## src/rtl/hazard_ctrl.sv

```systemverilog
// Pipeline hazard controller: load-use stall, redirect flush, operand forwarding
// select and saturating stall/flush event counters.
module hazard_ctrl #(
    parameter int unsigned DATA_WIDTH   = 32,
    parameter int unsigned FLUSH_CYCLES = 1,
    parameter int unsigned CNT_WIDTH    = 16
) (
    input  logic                  clk,
    input  logic                  rst,
    input  logic [4:0]            id_rs1,
    input  logic [4:0]            id_rs2,
    input  logic                  id_uses_rs1,
    input  logic                  id_uses_rs2,
    input  logic [DATA_WIDTH-1:0] ex_instruction,
    input  logic [4:0]            ex_rs1,
    input  logic [4:0]            ex_rs2,
    input  logic                  ex_load,
    input  logic                  ex_reg_write,
    input  logic                  ex_branch,
    input  logic                  ex_branch_result,
    input  logic                  ex_jalr,
    input  logic                  ex_next_sel,
    input  logic [4:0]            mem_rd,
    input  logic [4:0]            wb_rd,
    input  logic                  mem_reg_write,
    input  logic                  wb_reg_write,
    output logic                  stall_pc,
    output logic                  stall_fd,
    output logic                  flush_fd,
    output logic                  flush_de,
    output logic [1:0]            fwd_a_sel,
    output logic [1:0]            fwd_b_sel,
    output logic [CNT_WIDTH-1:0]  stall_cnt,
    output logic [CNT_WIDTH-1:0]  flush_cnt
);

    typedef enum logic {StRun, StRedirect} state_e;

    // Cycles still to flush after the redirect cycle itself.
    localparam logic [1:0] FlushInit = 2'(FLUSH_CYCLES - 1);

    state_e               state_q;
    logic [1:0]           flush_left_q;
    logic [CNT_WIDTH-1:0] stall_cnt_q;
    logic [CNT_WIDTH-1:0] flush_cnt_q;

    logic [4:0] ex_rd;
    logic       load_use;
    logic       redirect;
    logic       stall_event;
    logic       redirect_event;
    logic       unused_instr_bits;

    assign ex_rd = ex_instruction[11:7];
    assign unused_instr_bits = ^{ex_instruction[DATA_WIDTH-1:12], ex_instruction[6:0]};

    assign load_use = ex_load & ex_reg_write & (ex_rd != 5'd0) &
                      ((id_uses_rs1 & (id_rs1 == ex_rd)) | (id_uses_rs2 & (id_rs2 == ex_rd)));
    assign redirect = (ex_branch & ex_branch_result) | ex_jalr | ex_next_sel;

    // Execute holds only bubbles while in StRedirect, so hazards are ignored there.
    assign redirect_event = (state_q == StRun) & redirect;
    assign stall_event    = (state_q == StRun) & ~redirect & load_use;

    function automatic logic [1:0] fwd_sel(input logic [4:0] rs,
                                           input logic [4:0] m_rd, input logic m_we,
                                           input logic [4:0] w_rd, input logic w_we);
        if (m_we && (m_rd != 5'd0) && (m_rd == rs)) begin
            return 2'b01;
        end else if (w_we && (w_rd != 5'd0) && (w_rd == rs)) begin
            return 2'b10;
        end
        return 2'b00;
    endfunction

    // Combinational stall/flush/forward controls; all forced low while in reset.
    always_comb begin
        stall_pc  = 1'b0;
        stall_fd  = 1'b0;
        flush_fd  = 1'b0;
        flush_de  = 1'b0;
        fwd_a_sel = 2'b00;
        fwd_b_sel = 2'b00;
        if (rst) begin
            if (state_q == StRedirect || redirect) begin
                flush_fd = 1'b1;
                flush_de = 1'b1;
            end else if (load_use) begin
                stall_pc = 1'b1;
                stall_fd = 1'b1;
                flush_de = 1'b1;
            end
            fwd_a_sel = fwd_sel(ex_rs1, mem_rd, mem_reg_write, wb_rd, wb_reg_write);
            fwd_b_sel = fwd_sel(ex_rs2, mem_rd, mem_reg_write, wb_rd, wb_reg_write);
        end
    end

    // Redirect FSM: extends the flush for FLUSH_CYCLES-1 cycles after the redirect.
    always_ff @(posedge clk or negedge rst) begin
        if (!rst) begin
            state_q      <= StRun;
            flush_left_q <= 2'd0;
        end else begin
            case (state_q)
                StRun: begin
                    if (redirect && (FLUSH_CYCLES > 1)) begin
                        state_q      <= StRedirect;
                        flush_left_q <= FlushInit;
                    end
                end
                StRedirect: begin
                    flush_left_q <= flush_left_q - 2'd1;
                    if (flush_left_q == 2'd1) begin
                        state_q <= StRun;
                    end
                end
                default: state_q <= StRun;
            endcase
        end
    end

    // Saturating event counters; flush counts accepted redirects, not flush cycles.
    always_ff @(posedge clk or negedge rst) begin
        if (!rst) begin
            stall_cnt_q <= '0;
            flush_cnt_q <= '0;
        end else begin
            if (stall_event && (stall_cnt_q != '1)) begin
                stall_cnt_q <= stall_cnt_q + 1'b1;
            end
            if (redirect_event && (flush_cnt_q != '1)) begin
                flush_cnt_q <= flush_cnt_q + 1'b1;
            end
        end
    end

    assign stall_cnt = stall_cnt_q;
    assign flush_cnt = flush_cnt_q;

endmodule
```

## config.mk

```make
export PLATFORM = asap7
export DESIGN_NAME = hazard_ctrl
export DESIGN_NICKNAME = d
export VERILOG_FILES = /design/src/rtl/hazard_ctrl.sv
export SDC_FILE = /design/constraint.sdc
export NUM_CORES = 1
export LEC_CHECK = 0
export BUFFER_PORTS_ARGS = -buffer_cell BUFx2_ASAP7_75t_R
export CORE_MARGIN = 1.2
export CORE_UTILIZATION = 40
export CORNER = TC
export CTS_BUF_LIST = BUFx16f_ASAP7_75t_R
export DETAILED_ROUTE_END_ITERATION = 10
export GPL_TIMING_DRIVEN = 0
export PLACE_DENSITY = 0.73
export SETUP_SLACK_MARGIN = 5.0
export SYNTH_ARGS = -nofsm -noshare
export SYNTH_HDL_FRONTEND = slang
export SYNTH_SLANG_ARGS = --single-unit
```

## constraint.sdc

```tcl
# times in ps, capacitances in fF
create_clock -name clk -period 431 [get_ports clk]
set_input_delay 43.1 -clock clk [delete_from_list [all_inputs] [get_ports clk]]
set_output_delay 43.1 -clock clk [all_outputs]
set_load 5 [all_outputs]
```

## After elaboration in Yosys (flattened, before gate mapping)

Cells that the tools add are included.

- Add/sub/neg operators: 3
- Eq/ne operators: 9
- Multiplexer cells: 23
- Bitwise logic cells: 14
- Reduce and logical (&&, ||, !) cells: 12

Operators with widths:

| kind | number |
|---|---|
| $add A16 B1 Y16 const B | 2 |
| $ne A16 B16 Y1 const B | 2 |
| $eq A5 B5 Y1 | 6 |
| $mux W2 | 8 |
| $mux W1 | 15 |
| $reduce_bool A5 Y1 | 3 |
| $and A1 B1 Y1 | 9 |
| $logic_and A1 B1 Y1 | 8 |
| $or A1 B1 Y1 | 3 |
| $eq A2 B1 Y1 const B | 1 |
| $not A1 Y1 | 2 |
| $sub A2 B1 Y2 const B | 1 |
| $logic_or A1 B1 Y1 | 1 |

- Bits in registers: 35
- Input port bits: 74
- Output and inout bits: 40
- Word-level logic and storage cells: 65

## Logic depth before layout (Yosys ltp)

Gate-level depths: netlist of the first run.

- Depth after elaboration: 8
- Depth in mapped cells: 8
- Gate-level depth less buffers: 6

## Least setup slack after synthesis of the first run

No wires, ideal clock.

- Path kind: register to register
- Start: register stall_cnt_q[1] (netlist: stall_cnt[1])
- End: register stall_cnt_q[2] (netlist: stall_cnt[2])
- Setup time: 27.9 ps
- Arrival time: 341.4 ps
- Data required time: 403.1 ps
- Path slack: 61.7 ps
- Cell stages (with the launch flop): 9
- Buffers on the path: 2
- Period minus slack after synthesis: 369.3 ps
- Cells stage by stage: DFFASRHQNx1 > OR4x2 > OR4x1 > BUFx6f > OR5x1 > NAND3x2 > BUFx6f > OR3x2 > XNOR2x1

- Longest elaborated chain between the ends: 2
- Elaborated cells on any way between the ends: 3
- Those cells by class: 1 x add/sub; 1 x eq/ne; 1 x reduce/logical

Ends and longest elaborated chain:

| item | line | text |
|---|---|---|
| start: declaration | 44 | `logic [CNT_WIDTH-1:0] stall_cnt_q;` |
| start signal: assignment | 129 | `stall_cnt_q <= stall_cnt_q + 1'b1;` |
| parallel branches: the longest is 2 deep, another holds $add A16 B1 Y16 | - |  |

Several ways; the timed one is not identified.
A chain may end at the register's enable or synchronous reset.

## Final worst setup path of the first run

- Start: register stall_cnt_q[1] (netlist: stall_cnt[1])
- End: register stall_cnt_q[13] (netlist: stall_cnt[13])

Same word-level chain as after synthesis.

==> run_results.csv, run 1 <==
group,metric,value,unit
finish,fin_util,55.38,%
critical_path,cpPeakStageDelay,75,ps
finish,final_nets,418,
power,max-vdd-ir-drop,3.027,mV
global_routing,groute.usage.overall,6.380,%
sta,finalClockSkew,1.997,ps
worst_hold_path,hold_class,"input pin to asynchronous set/reset pin",
critical_path,crit_slowest_cell,"DFFASRHQNx1",
power,clkPwrFrac,31.2,%
sta,fin_tns_setup,0,ps
sta,hold_viol,0,
die,core,80.83,sq um
power,p_seq_share,31.5,%
die,design.die.area,132.9,sq um
global_routing,grt_pass1_vias,2408,
finish,seqCellArea,13.27,sq um
drt,ant_nets,0,
sta,setup_ws,47.09,ps
placement,dpl.hpwl,554.6,um
logic_synthesis,seq_area_frac_synth,39.81,%
power,comb_power_share,37.3,%
clock_tree,numCtsBuffers,5,
die,row_count,33,
drt,initialDrtViolationCount,23,
logic_synthesis,ys_ff_latch,35,
power,swShare,35.31,%
logic_synthesis,yosys.area_share.simple,23.10,%
drt,drt-pass1-iter-count,3,
critical_path,worstSetupPathType,"flip-flop to flip-flop",
placement,finalWeightedCongestion,0.5402,
finish,drive_gt1_share,50.14,%
finish,multiInputGateArea,18.17,sq um
clock_tree,cts_tree,"done",
critical_path,worstPathArrival,403,ps
clock_tree,clkTransAtPathRegs,10,ps
critical_path,cp_data_required_time,450,ps
drt,postRouteWirelength,685,um
logic_synthesis,synth_comb_area_leader,"XOR/XNOR gates",
power,p_leak,35.03,nW
flow_run,cap_viol_max_count,0,
placement,numPortBuffers,86,
sta,slew_headroom,45.08,%
critical_path,ff2ff_setup_slack,47,ps
drt,wire_per_inst,1.667,um
die,start_util,41.23,%
power,finalPower,387.2,uW
logic_synthesis,ys_types,31,
global_routing,grt_pass1_wl,1.125,mm
outcome,outcome,"finished, final reports clean",
clock_tree,postCtsSetupBuffers,0,
sta,max_clock_freq,2605,MHz
die,ioPinCount,114,
global_routing,grt_max_degree,42,
logic_synthesis,ys_async_sr_fraction,100.0,%
die,die_w,11.53,um
sta,fin_crit_sh,89.07,%
critical_path,endpoint_kind,"flip-flop",
finish,fill_cells,436,
drt,drc,0,
clock_tree,clockBufferDepth,2,
clock_tree,ctsResizeCount,0,
power,p_sw,136.7,uW
logic_synthesis,syn_area,33.33,sq um
sta,worst_pin_slew,175.7,ps
sta,finalSetupViolations,0,
logic_synthesis,synth_fa_ha_area_share,0,%
logic_synthesis,yosysWarnings,1,
drt,viasPerCell,5.793,
logic_synthesis,synth-xor-area-share,25.77,%
clock_tree,cts_sinks,35,
logic_synthesis,avgSynthCellArea,0.1536,sq um
logic_synthesis,syn_inst,217,
critical_path,cp_top_family,"simple AND/OR/NAND/NOR gates",
critical_path,path_common_cell,"BUFx6f",
global_routing,grt_overflow,0,
placement,pre_cts_ws,43.58,ps
critical_path,crit_path_max_fanout,10,
critical_path,crit_buf_inv,2,
logic_synthesis,synth-compound-area-share,5.643,%
sta,period_needed,383.9,ps
power,cellPowerDensity,8650,nW/um^2
clock_tree,h-tree-depth,2,
clock_tree,root_buffer,"BUFx16f",
finish,syn_to_final_growth,34.30,%
sta,rsz0062_at_grt,"no",
finish,diodes,0,
die,die_h,11.53,um
clock_tree,holdBufCountCts,0,
sta,final_max_slew_viol_count,0,
critical_path,start_kind,"flip-flop",
critical_path,crit_chain,"OR4x2 > OR4x1 > BUFx6f > OR5x1 > NAND3x2 > BUFx6f > OR3x1 > XNOR2x1",
power,intPower,250.4,uW
drt,vias,2381,
clock_tree,worstSkewPairLatency,39,ps
logic_synthesis,synth_ff_type,"DFFASRHQNx1",
flip-flops by register name (all words and copies together), names as in the netlist:
signal        flops
stall_cnt        16
flush_left_q      2
state_q           1
flush_cnt        16
area by class of cell:
| class | instances | area share [%] |
|---|---|---|
| buffer | 3 | 0.8143 |
| clock buffer | 5 | 3.583 |
| clock inverter | 3 | 0.3257 |
| inverter | 34 | 3.322 |
| multi-input combinational | 144 | 40.59 |
| sequential | 35 | 29.64 |
| tap | 66 | 4.300 |
| tie | 35 | 3.420 |
| timing repair buffer | 86 | 14.01 |
logic make-up (layout without fill, tap and decap cells):
| logic type | Yosys count | in the layout |
|---|---|---|
| and+or+nand+nor | 76 | 76 |
| buffers and inverters | 37 | 131 |
| DFF | 35 | 35 |
| other | 1 | 35 |
| xor gates and xnor gates | 53 | 53 |
| AOI/OAI and AO/OA | 15 | 15 |
cell usage after synthesis, types with 2 or more instances:
cell | count | area, sq um
XNOR2x2 | 46 | 7.377
DFFASRHQNx1 | 35 | 13.27
INVx1 | 34 | 1.487
OR3x1 | 15 | 1.312
AND2x2 | 11 | 0.9623
OAI21x1 | 8 | 0.9331
AND4x1 | 7 | 0.7144
XNOR2x1 | 6 | 1.050
AND3x1 | 5 | 0.4374
OR4x2 | 5 | 0.5832
OR5x1 | 5 | 0.5832
NAND2x1 | 4 | 0.3499
NOR2x1 | 4 | 0.3499
OR2x2 | 4 | 0.3499
OR4x1 | 4 | 0.4082
AND5x1 | 3 | 0.3499
OA21x2 | 3 | 0.3062
OR3x2 | 3 | 0.3062
BUFx6f | 2 | 0.2916
NOR3x1 | 2 | 0.3208
per-layer routing:
layer	wire length, um	up-vias	GRT usage (%)
M4	70	44	2.618
M7	0	-	0
M5	41	0	2.426
M1	-	924	-
M6	0	0	0
M3	316	142	12.62
M2	257	1271	13.59
per-stage QoR:
step / cells / area (sq um) / hold slack, ps
after CTS: 411 / 44.76 / 38.47
after floorplan: 251 / 34.82 / 21.94
after detailed placement: 403 / 43.01 / 61.27
final: 411 / 44.76 / 37.78
after global placement: 403 / 43.01 / 60.45
after global routing: 411 / 44.76 / 41.13
power by group through the flow:
stage | combinational (mW) | sequential (mW) | clock, mW
CTS | 0.146 | 0.122 | 0.123
floorplan | 0.108 | 0.120 | 0
global placement | 0.144 | 0.123 | 0
global route | 0.151 | 0.124 | 0.125
detailed placement | 0.145 | 0.123 | 0
finish | 0.144 | 0.122 | 0.121
worst register-to-register path: cells and delay by family (launching register included):
family | cells | stage delay [ps]
flops | 1 | 75
simple gates | 5 | 213
buf+inv | 2 | 53
xor+xnor | 1 | 23
worst paths after layout:
path	start	to	cells past startpoint
setup / recovery	stall_cnt[1]	stall_cnt[13]	8
hold / removal	rst	flush_cnt[1]	1
setup reg to reg	stall_cnt[1]	stall_cnt[13]	8
hold reg to reg	flush_cnt[15]	flush_cnt[15]	1
max in group asynchronous	rst	stall_cnt[2]	1
min in group clk	flush_cnt[15]	flush_cnt[15]	1
cell usage in the layout (no fill, tap or decap), drive strengths merged, types with 8 or more instances in the layout:
cell type	netlist	layout
INV	34	37
BUF	3	94
OR4	9	9
OR3	18	18
TIEHI	1	35
OAI21	8	8
XNOR2	52	52
DFFASRHQN	35	35
AND4	8	8
AND2	12	12
Power figures use the tool's default switching activity.
==> run 2, diff against run 1 <==
==> config.mk (replaced) <==
export PLATFORM = asap7
export DESIGN_NAME = hazard_ctrl
export DESIGN_NICKNAME = d
export VERILOG_FILES = /design/src/rtl/hazard_ctrl.sv
export SDC_FILE = /design/constraint.sdc
export NUM_CORES = 1
export LEC_CHECK = 0
export ABC_CLOCK_PERIOD_IN_PS = 431
export CELL_PAD_IN_SITES_DETAIL_PLACEMENT = 0
export CELL_PAD_IN_SITES_GLOBAL_PLACEMENT = 2
export CORE_MARGIN = 1.2
export CORE_UTILIZATION = 39
export CORNER = TC
export CTS_BUF_LIST = BUFx16f_ASAP7_75t_R
export DETAILED_ROUTE_END_ITERATION = 10
export DONT_BUFFER_PORTS = 1
export GPL_TIMING_DRIVEN = 0
export PLACE_DENSITY = 0.85
export SETUP_SLACK_MARGIN = 5.0
export SYNTH_ARGS = -nofsm -noshare
export SYNTH_HDL_FRONTEND = slang
export SYNTH_SLANG_ARGS = --single-unit
==> run 2 against run 1 <==
Net effect: total power decreased by 7.7%; critical endpoint is now stall_cnt[2]; non-clock buffer count decreased by 85; register-to-register slack about the same; clock power about the same; critical path depth unchanged; routed wire length decreased by 9.2%; clock skew increased by 0.40 ps; maximum frequency about the same; combinational power decreased by 20%; first-iteration DRC count increased by 140%; die area increased by 2.0%; final cell count decreased by 21%; critical path type unchanged.
==> run_results.csv, run 2 (synthesis results as in run 1) <==
group,metric,value,unit
power,p_leak,27.57,nW
clock_tree,worstSkewPairLatency,40,ps
critical_path,reg2regPathDepth,8,
global_routing,grt_pass1_vias,2112,
sta,period_needed,384.1,ps
clock_tree,ctsResizeCount,0,
drt,initialDrtViolationCount,55,
finish,final_cell_mix,"46 x XNOR2x2, 36 x INVx1, 35 x DFFASRHQNx1, 35 x TIEHIx1, 15 x OR3x1",
die,ioPinCount,114,
finish,diodes,0,
die,row_count,33,
sta,finalClockSkew,2.400,ps
sta,rsz0062_at_grt,"no",
finish,fill_cells,432,
die,die_h,11.64,um
finish,syn_to_final_growth,15.70,%
global_routing,grt_max_degree,36,
clock_tree,postCtsSetupBuffers,0,
clock_tree,root_buffer,"BUFx16f",
clock_tree,cts_sinks,35,
die,die_w,11.64,um
global_routing,grt_pass1_wl,998,um
clock_tree,cts_tree,"done",
finish,final_nets,333,
drt,viasPerCell,6.163,
finish,final_area,38.56,sq um
die,design.die.area,135.6,sq um
drt,postRouteWirelength,622,um
critical_path,cp_data_required_time,450,ps
critical_path,worstSetupEndpoint,"stall_cnt[2]",
critical_path,ff2ff_setup_slack,47,ps
drt,drt-pass1-iter-count,4,
sta,hold_viol,0,
critical_path,worstPathArrival,403,ps
critical_path,r2r_start,"stall_cnt[1]",
critical_path,start_kind,"flip-flop",
critical_path,rr_endpoint,"stall_cnt[2]",
sta,worst_pin_slew,162.1,ps
drt,top_layer,"M5",
power,cellPowerDensity,9263,nW/um^2
global_routing,groute.usage.overall,5.722,%
critical_path,worstSetupPathType,"flip-flop to flip-flop",
sta,slew_headroom,49.33,%
critical_path,endpoint_kind,"flip-flop",
global_routing,grt_overflow,0,
power,max-vdd-ir-drop,2.759,mV
placement,dpl.hpwl,504,um
placement,placed_cell_area,36.74,sq um
sta,final_max_slew_viol_count,0,
drt,drc,0,
critical_path,crit_path_max_fanout,10,
sta,fin_crit_sh,89.12,%
die,start_util,40.75,%
finish,layout_commonest_cell,"XNOR2x2",
placement,numPortBuffers,0,
clock_tree,clockBufferDepth,2,
sta,max_clock_freq,2603,MHz
drt,route.layer.m2.wl,202,um
critical_path,startpoint,"stall_cnt[1]",
drt,m3_length,280,um
clock_tree,clkTransAtPathRegs,10,ps
clock_tree,numCtsBuffers,5,
finish,drive_gt1_share,33.85,%
drt,wire_per_inst,1.908,um
placement,finalWeightedCongestion,0.5044,
die,core,81.79,sq um
drt,wl_m4,68,um
sta,finalSetupViolations,0,
outcome,outcome,"finished, final reports clean",
sta,fin_tns_setup,0,ps
flow_run,cap_viol_max_count,0,
clock_tree,h-tree-depth,2,
worst_hold_path,hold_class,"input pin to asynchronous set/reset pin",
drt,ant_nets,0,
drt,vias,2009,
run 2: cell types whose count changed in the layout (fill, tap and decap cells not counted):
cell,before,now
BUFx2,87,2
run 2: what timing repair did:
item                                    CTS  global route
hold endpoints to repair                 35             0
hold buffers                              1             0
endpoints found under the setup margin    0             0
run 2: metal layers:
metal	global-route usage [%]	up-vias
M6	0	0
M5	3.703	0
M1	-	753
M7	0	-
M2	11.60	1049
M4	2.883	63
M3	10.26	144
run 2: layout make-up:
class	count	area, sq um	area share [%]
tie	35	1.531	3.970
timing repair buffer	1	0.07290	0.1890
inverter	34	1.487	3.856
multi-input combinational	144	18.17	47.11
clock buffer	5	1.604	4.159
tap	66	1.925	4.991
buffer	3	0.3645	0.9452
sequential	35	13.27	34.40
clock inverter	3	0.1458	0.3781
run 2: worst min path at each step:
stage	start	end	slack [ps]	depth (start not counted)
after global routing	rst	flush_cnt[4]	33	1
final	rst	flush_cnt[5]	27	1
after global placement	rst	flush_cnt[4]	23	0
after CTS	rst	flush_cnt[5]	35	1
after floorplan	rst	flush_cnt[0]	22	0
after detailed placement	rst	flush_cnt[5]	23	0
run 2: worst max-delay path: stages, from the launching register on:
cell and delay (ps):
DFFASRHQNx1 75, OR4x2 58, OR4x1 43, BUFx6f 23, OR5x1 56, NAND3x2 30
BUFx6f 28, OR3x2 24, XNOR2x1 22
run 2: per-stage QoR:
stage                     total power [mW]  std cells  utilization, %  hold slack (ps)  setup slack, ps
final                               0.3572        326           47.15            26.55            46.87
after global routing                0.3708        326           47.15            33.01            37.67
after CTS                           0.3610        326           47.15            34.96            46.28
after detailed placement            0.2374        317           44.92            22.61            42.70
after global placement              0.2361        317           44.92            22.81            44.35
after floorplan                     0.2279        251               -            21.94            61.71
run 2: power by group:
part	switching [mW]	leakage (nW)	internal (mW)
combinational	0.0681	19.1	0.0471
clock	0.0390	2.66	0.0813
sequential	0.0200	5.80	0.102
total	0.127	27.6	0.230
==> run 3, diff against run 2 <==
--- a/config.mk
+++ b/config.mk
@@ -9,13 +9,13 @@
 export CELL_PAD_IN_SITES_DETAIL_PLACEMENT = 0
 export CELL_PAD_IN_SITES_GLOBAL_PLACEMENT = 2
 export CORE_MARGIN = 1.2
-export CORE_UTILIZATION = 39
+export CORE_UTILIZATION = 25
 export CORNER = TC
 export CTS_BUF_LIST = BUFx16f_ASAP7_75t_R
 export DETAILED_ROUTE_END_ITERATION = 10
 export DONT_BUFFER_PORTS = 1
 export GPL_TIMING_DRIVEN = 0
-export PLACE_DENSITY = 0.85
+export PLACE_DENSITY = 0.61
 export SETUP_SLACK_MARGIN = 5.0
 export SYNTH_ARGS = -nofsm -noshare
 export SYNTH_HDL_FRONTEND = slang
==> run 3 against run 2 <==
Net effect: clock skew decreased by 0.35 ps; cell area grew 1.4%; sequential share of layout area is 0.46 points lower; non-clock buffer count stayed put; register-to-register slack got worse by 6 ps; clock power hardly changed; final cell count rose by 5.5%; sequential power hardly changed; largest cell class unchanged; highest routed layer unchanged.
==> run_results.csv, run 3 (synthesis results as in run 1) <==
group,metric,value,unit
finish,syn_to_final_growth,17.28,%
worst_hold_path,hold_class,"input pin to asynchronous set/reset pin",
placement,placed_cell_area,37.27,sq um
power,cellPowerDensity,9180,nW/um^2
global_routing,grt_max_degree,36,
critical_path,endpoint_kind,"flip-flop",
clock_tree,clockBufferDepth,2,
drt,route.layer.m2.wl,239,um
critical_path,start_kind,"flip-flop",
sta,fin_tns_setup,0,ps
sta,final_max_slew_viol_count,0,
clock_tree,holdBufCountCts,1,
clock_tree,numCtsBuffers,5,
global_routing,groute.usage.overall,4.306,%
finish,diodes,0,
clock_tree,postCtsSetupBuffers,0,
clock_tree,h-tree-depth,2,
clock_tree,cts_tree,"done",
placement,dpl.hpwl,541.1,um
sta,rsz0062_at_grt,"no",
outcome,outcome,"finished, final reports clean",
global_routing,grt_overflow,0,
sta,max_clock_freq,2566,MHz
clock_tree,ctsResizeCount,0,
finish,drive_gt1_share,33.85,%
flow_run,cap_viol_max_count,0,
power,p_leak,27.57,nW
drt,drc,0,
sta,hold_viol,0,
die,core,130.4,sq um
sta,fin_crit_sh,90.41,%
die,die_w,13.95,um
drt,ant_nets,0,
drt,viasPerCell,6.049,
drt,m3_length,301,um
placement,numPortBuffers,0,
finish,finalNonFillerCells,344,
finish,final_nets,333,
sta,slew_headroom,51.34,%
clock_tree,clkTransAtPathRegs,10,ps
sta,finalSetupViolations,0,
drt,drt-pass1-iter-count,2,
critical_path,worstSetupPathType,"flip-flop to flip-flop",
drt,wire_per_inst,1.985,um
drt,vias,2081,
die,design.die.area,194.5,sq um
finish,final_area,39.09,sq um
power,max-vdd-ir-drop,3.475,mV
finish,fill_cells,637,
critical_path,worstPathArrival,408,ps
sta,finalClockSkew,2.046,ps
finish,layout_commonest_cell,"XNOR2x2",
global_routing,grt_pass1_wl,1.051,mm
drt,wl_m4,91,um
die,row_count,42,
drt,postRouteWirelength,683,um
clock_tree,worstSkewPairLatency,40,ps
global_routing,grt_pass1_vias,2029,
sta,worst_pin_slew,155.7,ps
critical_path,crit_path_max_fanout,10,
placement,finalWeightedCongestion,0.5513,
drt,initialDrtViolationCount,25,
clock_tree,cts_sinks,35,
die,die_h,13.95,um
placement,place_inst,335,
finish,multiInputGateArea,18.17,sq um
critical_path,cp_data_required_time,449,ps
finish,seqCellArea,13.27,sq um
sta,period_needed,389.7,ps
die,start_util,25.55,%
die,ioPinCount,114,
finish,final_cell_mix,"46 x XNOR2x2, 36 x INVx1, 35 x DFFASRHQNx1, 35 x TIEHIx1, 15 x OR3x1",
clock_tree,root_buffer,"BUFx16f",
==> run 3: cell counts in the layout (fill, tap and decap cells not counted) <==
No cell type changed its count.
==> run 3: through the flow <==
step           hold slack (ps)  total power, mW  utilization (%)  worst slack, ps
2_1_floorplan            21.94           0.2279                -            61.71
3_3_place_gp             22.91           0.2366            28.57            37.90
3_5_place_dp             22.98           0.2375            28.57            36.80
4_1_cts                  36.87           0.3635            29.97            41.28
5_1_grt                  39.57           0.3714            29.97            28.87
6_report                 33.16           0.3588            29.97            41.35
==> run 3: critical path, cell delays in order, from the launching register on <==
cell and delay [ps]:
DFFASRHQNx1 74, OR4x2 58, OR4x1 44, BUFx6f 24, OR5x1 57, NAND3x2 31, BUFx6f 28, OR3x1 23
XNOR2x1 22
==> run 3: worst paths after layout <==
check	startpoint	to	slack [ps]	depth (start not counted)
setup / recovery	stall_cnt[1]	stall_cnt[13]	41	8
hold / removal	rst	flush_left_q[0]	33	1
setup reg to reg	stall_cnt[1]	stall_cnt[13]	41	8
hold reg to reg	flush_cnt[15]	flush_cnt[15]	60	1
max in group asynchronous	rst	stall_cnt[2]	367	1
min in group clk	flush_cnt[15]	flush_cnt[15]	60	1
==> run 3: final cells by class <==
cell class	count	area share [%]
multi-input cells	144	46.48
clock inverters	3	0.3730
flip-flops and latches	35	33.94
inverters	34	3.805
repair buffers	1	0.1865
well taps	84	6.266
tie cells	35	3.916
plain buffers	3	0.9325
clock buffers	5	4.103
==> run 3: power by group <==
group          switching [mW]  total (mW)  internal, mW
logic                  0.0679       0.115        0.0471
registers              0.0202       0.122         0.102
clock network          0.0406       0.122        0.0813
==> run 3: metal layers <==
layer  vias to the layer above  part of all wire (%)  GRT usage, %
M7                           -                     0             0
M6                           0                     0             0
M5                           0                   7.3         2.020
M4                          55                    13         2.950
M3                         131                    44         7.943
M2                        1143                    35         8.412
M1                         752                     -             -
